## src/rtl/riscv_pkg.sv

```systemverilog
// Shared RISC-V core types: register index, RV32M op encodings and mul/div unit states.
`ifndef RISCV_PKG_SV
`define RISCV_PKG_SV

`define REG_SIZE 5

package riscv_pkg;

  typedef logic [`REG_SIZE-1:0] reg_idx_t;

  typedef enum logic [2:0] {
    OP_MUL    = 3'd0,
    OP_MULH   = 3'd1,
    OP_MULHSU = 3'd2,
    OP_MULHU  = 3'd3,
    OP_DIV    = 3'd4,
    OP_DIVU   = 3'd5,
    OP_REM    = 3'd6,
    OP_REMU   = 3'd7
  } muldiv_op_e;

  typedef enum logic [2:0] {
    IDLE,
    MUL,
    DIV,
    FIX,
    DONE
  } muldiv_state_e;

  localparam int unsigned MULDIV_ITERS = 32;

  // rs1 is treated as signed by MULH, MULHSU, DIV and REM
  function automatic logic op_signed_a(muldiv_op_e op);
    return (op == OP_MULH) || (op == OP_MULHSU) || (op == OP_DIV) || (op == OP_REM);
  endfunction

  // rs2 is treated as signed by MULH, DIV and REM
  function automatic logic op_signed_b(muldiv_op_e op);
    return (op == OP_MULH) || (op == OP_DIV) || (op == OP_REM);
  endfunction

endpackage

`endif

```

## src/rtl/muldiv_unit_signfix.sv

```systemverilog
// Conditional two's-complement negate: abs() of operands on latch, sign restore of results.
module muldiv_signfix #(
  parameter int unsigned W = 32
) (
  input  logic [W-1:0] val,
  input  logic         neg,
  output logic [W-1:0] res
);

  assign res = neg ? (~val + W'(1)) : val;

endmodule

```

## src/rtl/muldiv_unit.sv

```systemverilog
// Iterative RV32M multiply/divide unit: shift-add multiply and restoring divide on magnitudes,
// with sign correction in a final FIX step and a valid/ready handshake on both sides.
module muldiv_unit
  import riscv_pkg::*;
#(
  parameter int unsigned XLEN  = 32,
  parameter int unsigned CNT_W = 6
) (
  input  logic            clk,
  input  logic            rst_n,
  input  logic            in_valid,
  output logic            in_ready,
  input  logic [2:0]      funct3,
  input  logic [XLEN-1:0] rs1_val,
  input  logic [XLEN-1:0] rs2_val,
  input  reg_idx_t        rd_in,
  output logic            out_valid,
  input  logic            out_ready,
  output logic [XLEN-1:0] result,
  output reg_idx_t        rd_out,
  output logic            busy
);

  localparam int unsigned     PW       = 2 * XLEN;
  localparam logic [CNT_W-1:0] LAST_CNT = CNT_W'(MULDIV_ITERS - 1);
  localparam logic [XLEN-1:0]  INT_MIN  = {1'b1, {(XLEN-1){1'b0}}};

  muldiv_state_e    state;
  muldiv_op_e       op;
  reg_idx_t         rd_q;
  logic             a_neg;
  logic             b_neg;
  logic [XLEN-1:0]  opnd;
  logic [PW-1:0]    acc;
  logic [CNT_W-1:0] cnt;

  muldiv_op_e      req_op;
  logic            req_a_neg;
  logic            req_b_neg;
  logic            req_div0;
  logic            req_ovf;
  logic [XLEN-1:0] special_res;
  logic [XLEN-1:0] a_mag;
  logic [XLEN-1:0] b_mag;

  assign in_ready = (state == IDLE);
  assign busy     = (state != IDLE);

  // Request decode: operand signs and the two cases that bypass iteration
  always_comb begin
    req_op      = muldiv_op_e'(funct3);
    req_a_neg   = op_signed_a(req_op) & rs1_val[XLEN-1];
    req_b_neg   = op_signed_b(req_op) & rs2_val[XLEN-1];
    req_div0    = funct3[2] && (rs2_val == '0);
    req_ovf     = ((req_op == OP_DIV) || (req_op == OP_REM)) &&
                  (rs1_val == INT_MIN) && (rs2_val == '1);
    special_res = '0;
    if (req_div0) begin
      special_res = funct3[1] ? rs1_val : '1;
    end else begin
      special_res = funct3[1] ? '0 : rs1_val;
    end
  end

  muldiv_signfix #(.W(XLEN)) u_abs_a (.val(rs1_val), .neg(req_a_neg), .res(a_mag));
  muldiv_signfix #(.W(XLEN)) u_abs_b (.val(rs2_val), .neg(req_b_neg), .res(b_mag));

  // acc holds {product_hi, multiplier} for MUL and {remainder, dividend/quotient} for DIV
  logic [XLEN:0]   add_sum;
  logic [XLEN:0]   trial;
  logic            sub_ge;
  logic [XLEN-1:0] sub_diff;

  assign add_sum  = {1'b0, acc[PW-1:XLEN]} + {1'b0, opnd};
  assign trial    = acc[PW-1:XLEN-1];
  assign sub_ge   = (trial >= {1'b0, opnd});
  assign sub_diff = trial[XLEN-1:0] - opnd;

  logic [PW-1:0]   prod_fix;
  logic [XLEN-1:0] quo_fix;
  logic [XLEN-1:0] rem_fix;
  logic [XLEN-1:0] fix_res;

  muldiv_signfix #(.W(PW))   u_fix_prod (.val(acc),             .neg(a_neg ^ b_neg), .res(prod_fix));
  muldiv_signfix #(.W(XLEN)) u_fix_quo  (.val(acc[XLEN-1:0]),   .neg(a_neg ^ b_neg), .res(quo_fix));
  muldiv_signfix #(.W(XLEN)) u_fix_rem  (.val(acc[PW-1:XLEN]),  .neg(a_neg),         .res(rem_fix));

  always_comb begin
    fix_res = '0;
    case (op)
      OP_MUL:                        fix_res = prod_fix[XLEN-1:0];
      OP_MULH, OP_MULHSU, OP_MULHU:  fix_res = prod_fix[PW-1:XLEN];
      OP_DIV, OP_DIVU:               fix_res = quo_fix;
      default:                       fix_res = rem_fix;
    endcase
  end

  // Control FSM, iteration core and registered outputs
  always_ff @(posedge clk or negedge rst_n) begin
    if (!rst_n) begin
      state     <= IDLE;
      op        <= OP_MUL;
      rd_q      <= '0;
      a_neg     <= 1'b0;
      b_neg     <= 1'b0;
      opnd      <= '0;
      acc       <= '0;
      cnt       <= '0;
      out_valid <= 1'b0;
      result    <= '0;
      rd_out    <= '0;
    end else begin
      case (state)
        IDLE: begin
          if (in_valid) begin
            op    <= req_op;
            rd_q  <= rd_in;
            a_neg <= req_a_neg;
            b_neg <= req_b_neg;
            cnt   <= '0;
            if (req_div0 || req_ovf) begin
              result <= special_res;
              rd_out <= rd_in;
              state  <= DONE;
            end else if (funct3[2]) begin
              opnd  <= b_mag;
              acc   <= {{XLEN{1'b0}}, a_mag};
              state <= DIV;
            end else begin
              opnd  <= a_mag;
              acc   <= {{XLEN{1'b0}}, b_mag};
              state <= MUL;
            end
          end
        end
        MUL: begin
          acc <= acc[0] ? {add_sum, acc[XLEN-1:1]} : {1'b0, acc[PW-1:1]};
          cnt <= cnt + CNT_W'(1);
          if (cnt == LAST_CNT) begin
            cnt   <= '0;
            state <= FIX;
          end
        end
        DIV: begin
          acc <= {(sub_ge ? sub_diff : trial[XLEN-1:0]), acc[XLEN-2:0], sub_ge};
          cnt <= cnt + CNT_W'(1);
          if (cnt == LAST_CNT) begin
            cnt   <= '0;
            state <= FIX;
          end
        end
        FIX: begin
          result <= fix_res;
          rd_out <= rd_q;
          state  <= DONE;
        end
        DONE: begin
          // out_valid lags DONE entry by one edge; handshake only counts once it is visible
          if (out_valid && out_ready) begin
            out_valid <= 1'b0;
            state     <= IDLE;
          end else begin
            out_valid <= 1'b1;
          end
        end
        default: state <= IDLE;
      endcase
    end
  end

endmodule

```

## config.mk

```make
export PLATFORM = asap7
export DESIGN_NAME = muldiv_unit
export DESIGN_NICKNAME = d
export VERILOG_FILES = /design/src/rtl/riscv_pkg.sv /design/src/rtl/muldiv_unit_signfix.sv /design/src/rtl/muldiv_unit.sv
export SDC_FILE = /design/constraint.sdc
export NUM_CORES = 1
export LEC_CHECK = 0
export BUFFER_PORTS_ARGS = -buffer_cell BUFx2_ASAP7_75t_R
export CAP_MARGIN = 20
export CORE_ASPECT_RATIO = 0.7
export CORE_MARGIN = 1
export CORE_UTILIZATION = 25
export CORNER = TC
export DETAILED_ROUTE_END_ITERATION = 10
export PLACE_DENSITY = 0.46
export SKIP_LAST_GASP = 1
export SYNTH_ARGS = -nofsm -noshare
export SYNTH_HDL_FRONTEND = slang
export SYNTH_SLANG_ARGS = --single-unit
```

## constraint.sdc

```tcl
# times in ps, capacitances in fF
create_clock -name clk -period 1100 [get_ports clk]
set_input_delay 0 -clock clk [delete_from_list [all_inputs] [get_ports clk]]
set_output_delay 0 -clock clk [all_outputs]
set_load 1 [all_outputs]
```

Word-level counts from Yosys, hierarchy flattened:

Cells that the tools add are included.

* output and inout bits: 40
* flip-flop bits (word level): 153

* reductions and logical operators: 27
* order comparisons: 1
* $add $sub $neg: 8
* eq/ne operators: 21
* bitwise logic cells: 9
* mux-type cells: 32

Operator list (number)
* 32-bit 2-to-1 mux: 12
* 64-bit 2-to-1 mux: 4
* 64-bit case mux with 3 select lines: 1
* 32-bit by 1-bit adder with 32-bit output (second input constant): 4
* 32-bit inverter: 4
* 32-bit case mux with 3 select lines: 1
* 64-bit by 1-bit adder with 64-bit output (second input constant): 1
* 32-bit == test (second input constant): 2
* 64-bit inverter: 1
* 32-bit case mux with 2 select lines: 1
* 32-bit by 32-bit adder with 33-bit output: 1
* 33-bit by 32-bit >= comparator with 1-bit output: 1
* 32-bit zero test: 1
* 32-bit subtractor: 1
* 3-bit by 2-bit == test with 1-bit output (second input constant): 5
* 3-bit == test (second input constant): 5
* 3-bit 2-to-1 mux: 4
* 6-bit 2-to-1 mux: 2
* 3-bit case mux with 4 select lines: 1
* 6-bit case mux with 2 select lines: 1
* 3-bit AND reduction: 4
* 5-bit 2-to-1 mux: 2
* 5-bit case mux with 2 select lines: 1
* 3-bit by 1-bit == test with 1-bit output (second input constant): 3
* 17 further kinds: 35

Logic depth before layout (Yosys ltp):

Gate-level depths: netlist of run 1.

* depth in word-level cells: 10
* depth in mapped cells: 15
* mapped depth without buffers: 14

By module:

Synthesis of run 1 repeated with hierarchy kept, for this count alone.

* cell total of the unflattened synthesis: 2586
* area total of the unflattened synthesis: 317.217 um^2

By module, submodules not included
* muldiv_unit: seq. area each 57.999 um^2, instances 1, area each 236.619 um^2, cells each 1912
* muldiv_signfix at u_abs_a ...: seq. area each 0.000 um^2, instances 4, area each 13.151 um^2, cells each 108
* muldiv_signfix at u_fix_prod: seq. area each 0.000 um^2, instances 1, area each 27.994 um^2, cells each 242

Worst setup path before layout of run 1:

Ideal clock, no wire load.

* path type: reg2reg
* start: register acc[32]
* end: register acc[60]
* cell stages (with the launch flop): 15
* path slack: 600.4 ps
* library setup time: 8.5 ps
* data arrival time: 491.1 ps
* clock period less this slack: 499.6 ps
* buffers on the path: 1
* cells stage by stage: DFFASRHQNx1 BUFx2 INVx1 FAx1 INVx1 AO221x1 AND4x1 OA21x2 AO221x1 AO21x1 AOI211x1 XNOR2x2 AND2x2 XNOR2x2 AO222x2

* longest elaborated chain between the ends: 3
* elaborated cells on any way between the ends: 6
* those cells by class: add/sub (2); order compare (1); mux (3)

RTL lines
* start, declared: line muldiv_unit.sv:34 `logic [PW-1:0] acc;`
* start signal, assigned: line muldiv_unit.sv:127 `acc <= {{XLEN{1'b0}}, a_mag};`
* start signal, assigned: line muldiv_unit.sv:131 `acc <= {{XLEN{1'b0}}, b_mag};`
* start signal, assigned: line muldiv_unit.sv:137 `acc <= acc[0] ? {add_sum, acc[XLEN-1:1]} : {1'b0, acc[PW-1:1]};`
* 32-bit subtractor (tied with other cells): line muldiv_unit.sv:77 `assign sub_diff = trial[XLEN-1:0] - opnd;`
* 32-bit 2-to-1 mux or 64-bit 2-to-1 mux (tied branches): line muldiv_unit.sv:145, muldiv_unit.sv:137
* 64-bit case mux with 3 select lines *: line muldiv_unit.sv:113 `case (state)`

Mark *: on every way between the ends. The rest lies on a longest branch, timed or not.
A chain may end at the register's enable or synchronous reset.

Final worst setup path of run 1:

* start: register state[2]
* end: register acc[32]

* longest elaborated chain between the ends: 3
* elaborated cells on any way between the ends: 8
* those cells by class: eq/ne (4); mux (1); reduce/logical (3)

RTL lines
* start, declared: line muldiv_unit.sv:28 `muldiv_state_e state;`
* start signal, assigned: line muldiv_unit.sv:101 `state <= IDLE;`
* start signal, assigned: line muldiv_unit.sv:124 `state <= DONE;`
* start signal, assigned: line muldiv_unit.sv:128 `state <= DIV;`
* 3-bit by 2-bit == test with 1-bit output (tied with other cells): line muldiv_unit.sv:113
* 3-bit nonzero test (no line) or 2-bit inequality test (tied branches)
* 3-bit AND reduction (no line)

Several ways; a longest one is shown, not always the timed one.

==> results of run 1 <==
[flip-flops by register name (all words and copies together) (netlist names)]
signal,cells
op,3
out_valid,1
result,32
cnt,6
b_neg,1
rd_q,5
opnd,32
a_neg,1
state,3
rd_out,5
acc,64
[per-layer routing]
layer	vias up	share of wire (%)
M7	-	0
M6	0	0
M5	0	1.5
M4	143	11
M3	1619	41
M2	13400	47
M1	7950	-
[stage by stage]
stage | power (mW) | util (%) | worst slack, ps
6_report | 2.50 | 27.8 | 443
2_1_floorplan | 2.03 | - | 600
3_3_place_gp | 2.26 | 26.3 | 454
4_1_cts | 2.49 | 27.8 | 463
3_5_place_dp | 2.26 | 26.3 | 449
5_1_grt | 2.59 | 27.8 | 424
[cell type report]
| type | count | area share [%] |
|---|---|---|
| multi-input combinational | 1694 | 64.9 |
| sequential | 153 | 19.5 |
| timing repair buffer | 242 | 6.08 |
| tap | 253 | 2.48 |
| tie | 153 | 2.25 |
| inverter | 140 | 2.07 |
| clock buffer | 19 | 1.91 |
| clock inverter | 13 | 0.795 |
[worst max-delay path by stage]
stage,from,to,slack (ps),cells after the start
5_1_grt,state[2],acc[15],424,8
3_5_place_dp,rs2_val[0],acc[32],449,12
2_1_floorplan,acc[32],acc[60],600,14
4_1_cts,state[2],acc[15],463,8
6_report,state[2],acc[32],443,8
3_3_place_gp,rs2_val[0],acc[32],454,12
[cell usage after synthesis (9+ instances only)]
| library cell | instances |
|---|---|
| AND2x2 | 141 |
| AND3x1 | 85 |
| AND4x1 | 43 |
| AND5x1 | 15 |
| AO21x1 | 248 |
| AO221x1 | 45 |
| AO222x2 | 13 |
| AO22x1 | 12 |
| AO32x1 | 14 |
| AOI211x1 | 9 |
| AOI21x1 | 43 |
| BUFx2 | 172 |
| DFFASRHQNx1 | 153 |
| INVx1 | 139 |
| MAJx2 | 77 |
| NAND2x1 | 124 |
| NOR2x1 | 74 |
| OA211x2 | 110 |
| OA21x2 | 100 |
| OA22x2 | 20 |
| OAI21x1 | 28 |
| OAI22x1 | 17 |
| OR2x2 | 45 |
| OR3x1 | 63 |
| OR4x1 | 22 |
| XNOR2x2 | 245 |
| XOR2x2 | 70 |
[power breakdown]
group | switching (mW) | internal (mW) | total [mW]
clock network | 0.0925 | 0.118 | 0.211
registers | 0.193 | 0.277 | 0.471
logic | 0.824 | 0.995 | 1.82
total | 1.11 | 1.39 | 2.50
[worst reg2reg max path, stage delays in order, from the launching register on]
cell	delay (ps)
DFFASRHQNx1	83
INVx1	41
OR3x1	39
BUFx3	44
NAND2x1	133
NOR2x2	110
BUFx3	111
AO221x1	67
OA21x2	19
[kinds of logic after synthesis]
| logic type | count (synthesis) | synth area share (%) |
|---|---|---|
| flops | 153 | 21.5 |
| xor+xnor | 315 | 18.7 |
| compound gates | 674 | 27.7 |
| simple gates | 626 | 21.1 |
| buf+inv | 318 | 7.14 |
| other cells | 1 | 0.0162 |
| fa+ha+maj | 79 | 3.89 |
[timing repair]
item	in CTS	in global routing
hold buffers	109	0
endpoints found under the hold margin	137	0
setup buffers	0	0
==> out/metrics.yaml, run 1 <==
critical_path:
  cp_slowest_stage_delay_ps: 115
  crit_buf_inv: 3
  worstPathRequired_ps: 1176
  end_kind: "flip-flop"
  critical_path.max_fanout: 39
  cp_top_family: "simple AND/OR/NAND/NOR gates"
  critPathLaunchType: "flip-flop"
  critical_path_class: "reg -> reg"
  cp.arrival_ps: 733
  crit_top_cell: "BUFx3"
  rr_worst_depth: 8
  path_cells: "INVx1 -> OR3x1 -> BUFx3 -> NAND2x1 -> NOR2x2 -> BUFx3 -> AO221x1 -> OA21x2"
  r2r_slack_ps: 443
  r2r_start: "state[2]"
  r2r_end: "acc[32]"
  cp_slowest_cell: "NAND2x1"
cts:
  clockBufferDepth: 2
  clock-root-buffer: "BUFx8"
  cts_buffers: 17
  cts.sinks: 153
  cts_tree: "built"
  clock_latency_ps: 89
  htree_levels: 4
  clkTransAtPathRegs_ps: 15
route:
  drtIter0Drc: 651
  drt-pass1-iter-count: 4
  routed_wl_um: 9280
  detail_route.vias_per_cell: 8.67
  drc: 0
  ant_nets: 0
  post_drt_wl_per_cell_um: 3.48
  wl_m2_um: 4330
  routed-wl-m3_um: 3790
  m4_length_um: 1020
  vias: 23100
global_route:
  grt_max_degree: 71
  grt_pass1_wl_um: 13000
  use_m3_pct: 14.8
  busiest_layer: "M2"
  m4_usage_pct: 2.94
  grt_util_m2_pct: 24.8
  grt_usage_pct: 8.91
  grt_overflow: 0
  grt_pass1_vias: 19100
layout:
  num-fill-cells: 4864
  area_delta_synth_final_pct: 9.99
  seqCellArea_um2: 58.0
  final_common_cell: "AO21x1"
  finish.instance_area_um2: 297
  drive_gt1_share_pct: 45.8
  diodes: 0
  final_cells: 2667
  finalNetCount: 2479
  final_cell_mix: "248 x AO21x1, 245 x XNOR2x2, 221 x BUFx2, 153 x DFFASRHQNx1, 153 x TIEHIx1"
  multi_input_area_um2: 193
yosys:
  synth_ff_type: "DFFASRHQNx1"
  yosysTopAreaCell: "DFFASRHQNx1"
  ys_seq_area_share_pct: 21.5
  synth_seq_cells: 153
  syn_area_per_cell_um2: 0.125
  yosys_warnings: 1
  synth.distinct_cells: 43
  synth_area_leaders: "DFFASRHQNx1 21%, XNOR2x2 15%, AO21x1 8.0%"
  netlist_area_um2: 270
  syn_inst: 2166
  postSynth.asyncResetShare_pct: 100
  synth_top_area_share_pct: 21.5
power:
  leakage_nw: 221
  vdd_drop_max_uv: 2180
  powerDensity_nw_per_um2: 8420
floorplanning:
  initial_core_util_pct: 25.3
  die_x_um: 41.3
  rows: 101
  die_h_um: 29.5
  core_um2: 1070
  die_area_um2: 1220
  io_pins: 116
sta:
  worst_pin_slew_ps: 235
  drv_slew: 0
  rsz0062_at_grt: "no"
  fmax_ghz: 1.52
  maxSlewHeadroom_pct: 26.7
  fin_crit_ps: 657
  finalHoldViolCount: 0
  skew_ps: 13.5
  fin_crit_sh_pct: 59.7
  fin_setup_tns_ps: 0
  setup_viol: 0
  timing.hold.ws_ps: 0.0257
placement:
  place_inst: 2526
  dp_hpwl_um: 7170
  gp_congestion: 0.596
  io_buffers: 115
  placed_area_um2: 281
run_status:
  status: "completed"
min_path:
  hold_path.class: "in -> async"
job:
  drv_cap: 0
(Power assumes the default switching activity.)
==> run 2: changes to the inputs <==
ABC_AREA = 1   (was not set)
clock period = 620 ps   (was 1100 ps; I/O delays follow)
==> run 2 against run 1 <==
Effect of this change:
- final area is 29% higher
- clock skew is 3.7 ps lower
- die area increased by 27%
- via count increased by 28%
- flip-flop and latch count unchanged
- critical path type unchanged
- synthesized area rose by 29%
- critical endpoint is now acc[33]
- clock power increased by 120%
- first-iteration DRC count down 32%
- critical path depth is 5 higher
==> out/metrics.yaml, run 2 <==
sta:
  rsz0062_at_grt: "no"
  worst_pin_slew_ps: 243  # +8.08 ps
  fmax_ghz: 2.01  # +32%
  maxSlewHeadroom_pct: 24.1  # -2.5 points
  finalHoldViolCount: 0  # unchanged
  skew_ps: 9.81  # -3.69 ps
  fin_crit_ps: 497  # -160 ps
  fin_crit_sh_pct: 80.1  # +20 points
  layout_setup_ws_ps: 123  # -320 ps
  setup_viol: 0  # unchanged
  timing.hold.ws_ps: 6.38  # +6.36 ps
  drv_slew: 0  # unchanged
  fin_setup_tns_ps: 0  # unchanged
layout:
  diodes: 0  # unchanged
  largest_reg_flops: 64  # unchanged
  largestRegisters: "acc (64), opnd (32), result (32)"
  finalNetCount: 3512  # +42%
  area_delta_synth_final_pct: 9.88  # about the same
  final_cell_mix: "458 x NAND2x1, 427 x NOR2x1, 373 x INVx1, 359 x AOI21x1, 267 x OAI21x1"
  drive_gt1_share_pct: 22.5  # -23 points
  final_common_cell: "NAND2x1"
  finish.instance_area_um2: 384  # +29%
  max_flop_register: "acc"
yosys:
  synth_common_cells: "458 x NAND2x1, 427 x NOR2x1, 374 x INVx1"
  yosysTopAreaCell: "DFFASRHQNx1"
  syn_inst: 3141  # +45%
  yosys_warnings: 1  # unchanged
  synth_top_area_share_pct: 16.6  # -4.9 points
  netlist_area_um2: 349  # +29%
  postSynth.asyncResetShare_pct: 100  # unchanged
  yosys.cell_count.top_type: "NAND2x1"
  synth_seq_cells: 153  # unchanged
  ys_seq_area_share_pct: 16.6  # -4.9 points
  synth_area_leaders: "DFFASRHQNx1 17%, AOI21x1 12%, NAND2x1 11%"
  synth.distinct_cells: 43  # unchanged
  synth_ff_type: "DFFASRHQNx1"
  syn_area_per_cell_um2: 0.111  # -11%
floorplanning:
  die_x_um: 46.7  # +13%
  core_um2: 1380  # +30%
  die_area_um2: 1550  # +27%
  rows: 115  # +14%
  io_pins: 116  # unchanged
  initial_core_util_pct: 25.2  # -0.061 points
  die_h_um: 33.3  # +13%
global_route:
  grt_overflow: 0  # unchanged
  grt_max_degree: 72  # +1.4%
  grt_usage_pct: 9.57  # +0.67 points
  grt_pass1_vias: 24200  # +27%
  grt_pass1_wl_um: 17300  # +33%
route:
  detail_route.vias_per_cell: 7.94  # -8.5%
  routed-wl-m3_um: 4760  # +26%
  wl_m2_um: 5840  # +35%
  ant_nets: 0  # unchanged
  vias: 29600  # +28%
  drt-pass1-iter-count: 4  # unchanged
  drtIter0Drc: 445  # -32%
  drc: 0  # unchanged
  post_drt_wl_per_cell_um: 3.37  # -3.2%
  m4_length_um: 1850  # +81%
  routed_wl_um: 12600  # +36%
placement:
  dp_hpwl_um: 10300  # +44%
  io_buffers: 115  # unchanged
  place_ws_ps: 128  # -322 ps
  gp_congestion: 0.627  # +5.2%
  placed_area_um2: 362  # +29%
power:
  finalPower_mw: 5.68  # +130%
  leakage_nw: 266  # +20%
  switchingPower_mw: 3.23  # +190%
  powerDensity_nw_per_um2: 14800  # +76%
  intPower_mw: 2.45  # +76%
  p_clk_share_pct: 8.2  # -0.2 points
  combPwrFrac_pct: 77.9  # +5.1 points
  vdd_drop_max_uv: 4430  # +100%
  switching_share_pct: 56.8  # +12 points
  seqPwrFrac_pct: 13.9  # -4.9 points
cts:
  cts_tree: "built"
  clockBufferDepth: 2  # unchanged
  htree_levels: 4  # unchanged
  clkTransAtPathRegs_ps: 15  # about the same
  clock-root-buffer: "BUFx16f"
  cts_buffers: 17  # unchanged
  cts.sinks: 153  # unchanged
  postCtsSetupRepairBufs: 0  # unchanged
  clock_latency_ps: 77  # -12 ps
  ctsHoldBuffers: 141  # +29%
critical_path:
  cp_slowest_cell: "DFFASRHQNx1"
  cp.arrival_ps: 549  # -184 ps
  cp_slowest_stage_delay_ps: 121  # +6 ps
  critPathLaunch: "acc[44]"
  crit_top_cell: "AOI21x1"
  critical_path_class: "reg -> reg"
  worstPathRequired_ps: 673  # -504 ps
  critical_path.max_fanout: 20  # -49%
  critPathLaunchType: "flip-flop"
  path_cells: "INVx1 -> NAND2x1 -> AOI21x1 -> AOI21x1 -> OAI21x1 -> AOI21x1 -> INVx1 -> OAI21x1 -> NAND2x1 -> BUFx3 -> NAND2x1 -> NAND3x1 -> AOI21x1"
  end_kind: "flip-flop"
  r2r_start: "acc[44]"
min_path:
  worstHoldStart: "rs2_val[30]"
  hold_path.class: "in -> reg"
run_status:
  status: "completed"
job:
  drv_cap: 0  # unchanged
-- run 2: cells by family (layout without fill, tap and decap cells) --
logic type | after synthesis | after routing | share of synthesized area [%]
other | 1 | 153 | 0.0125
DFF | 153 | 153 | 16.6
adders and majority gates | 11 | 11 | 0.455
AOI/OAI and AO/OA | 957 | 957 | 30.3
xor gates and xnor gates | 206 | 206 | 9.47
buffers and inverters | 572 | 726 | 9.27
and+or+nand+nor | 1241 | 1241 | 33.9
-- run 2: path summary, 6_finish.rpt --
path                                   end  slack [ps]  cells after the start
worst min-delay path               acc[30]           6                      6
worst max register to register     acc[33]         123                     13
worst min register to register   out_valid          57                      1
min in group asynchronous         opnd[15]          11                      5
max in group asynchronous       result[21]         542                      5
worst max-delay path               acc[33]         123                     13
-- run 2: critical path: cells and delay by family (launching register included) --
kind / cells / cell delay [ps]
buffers and inverters: 3 / 109
DFF: 1 / 121
and+or+nand+nor: 4 / 97
AOI/OAI and AO/OA: 6 / 129
-- run 2: stage by stage --
stage / std cells / util, %
global route: 3735 / 27.7
detailed placement: 3562 / 26.2
CTS: 3735 / 27.7
finish: 3735 / 27.7
global placement: 3562 / 26.2
floorplan: 3293 / -
-- run 2: area by class of cell --
cell class,count,area (um^2)
clock inverters,15,3.50
tie cells,153,6.69
inverters,384,17.0
multi-input cells,2415,259
repair buffers,310,24.0
flip-flops and latches,153,58.0
fillers,6674,1000
well taps,288,8.40
clock buffers,17,7.32
-- run 2: per-layer routing --
metal  track usage [%]  part of all wire (%)  up-vias
M1                   -                     -    10600
M2                26.6                    46    17000
M3                14.6                    38     1885
M4                5.31                    15      142
M5                1.10                   1.0        6
M6                   0                 0.024        0
M7                   0                     0        -
-- run 2: power groups by stage --
stage	logic (mW)	registers [mW]	clock network (mW)
2_1_floorplan	3.93	0.591	0
3_3_place_gp	4.35	0.795	0
3_5_place_dp	4.35	0.795	0
4_1_cts	4.39	0.789	0.472
5_1_grt	4.61	0.804	0.483
6_report	4.42	0.787	0.467
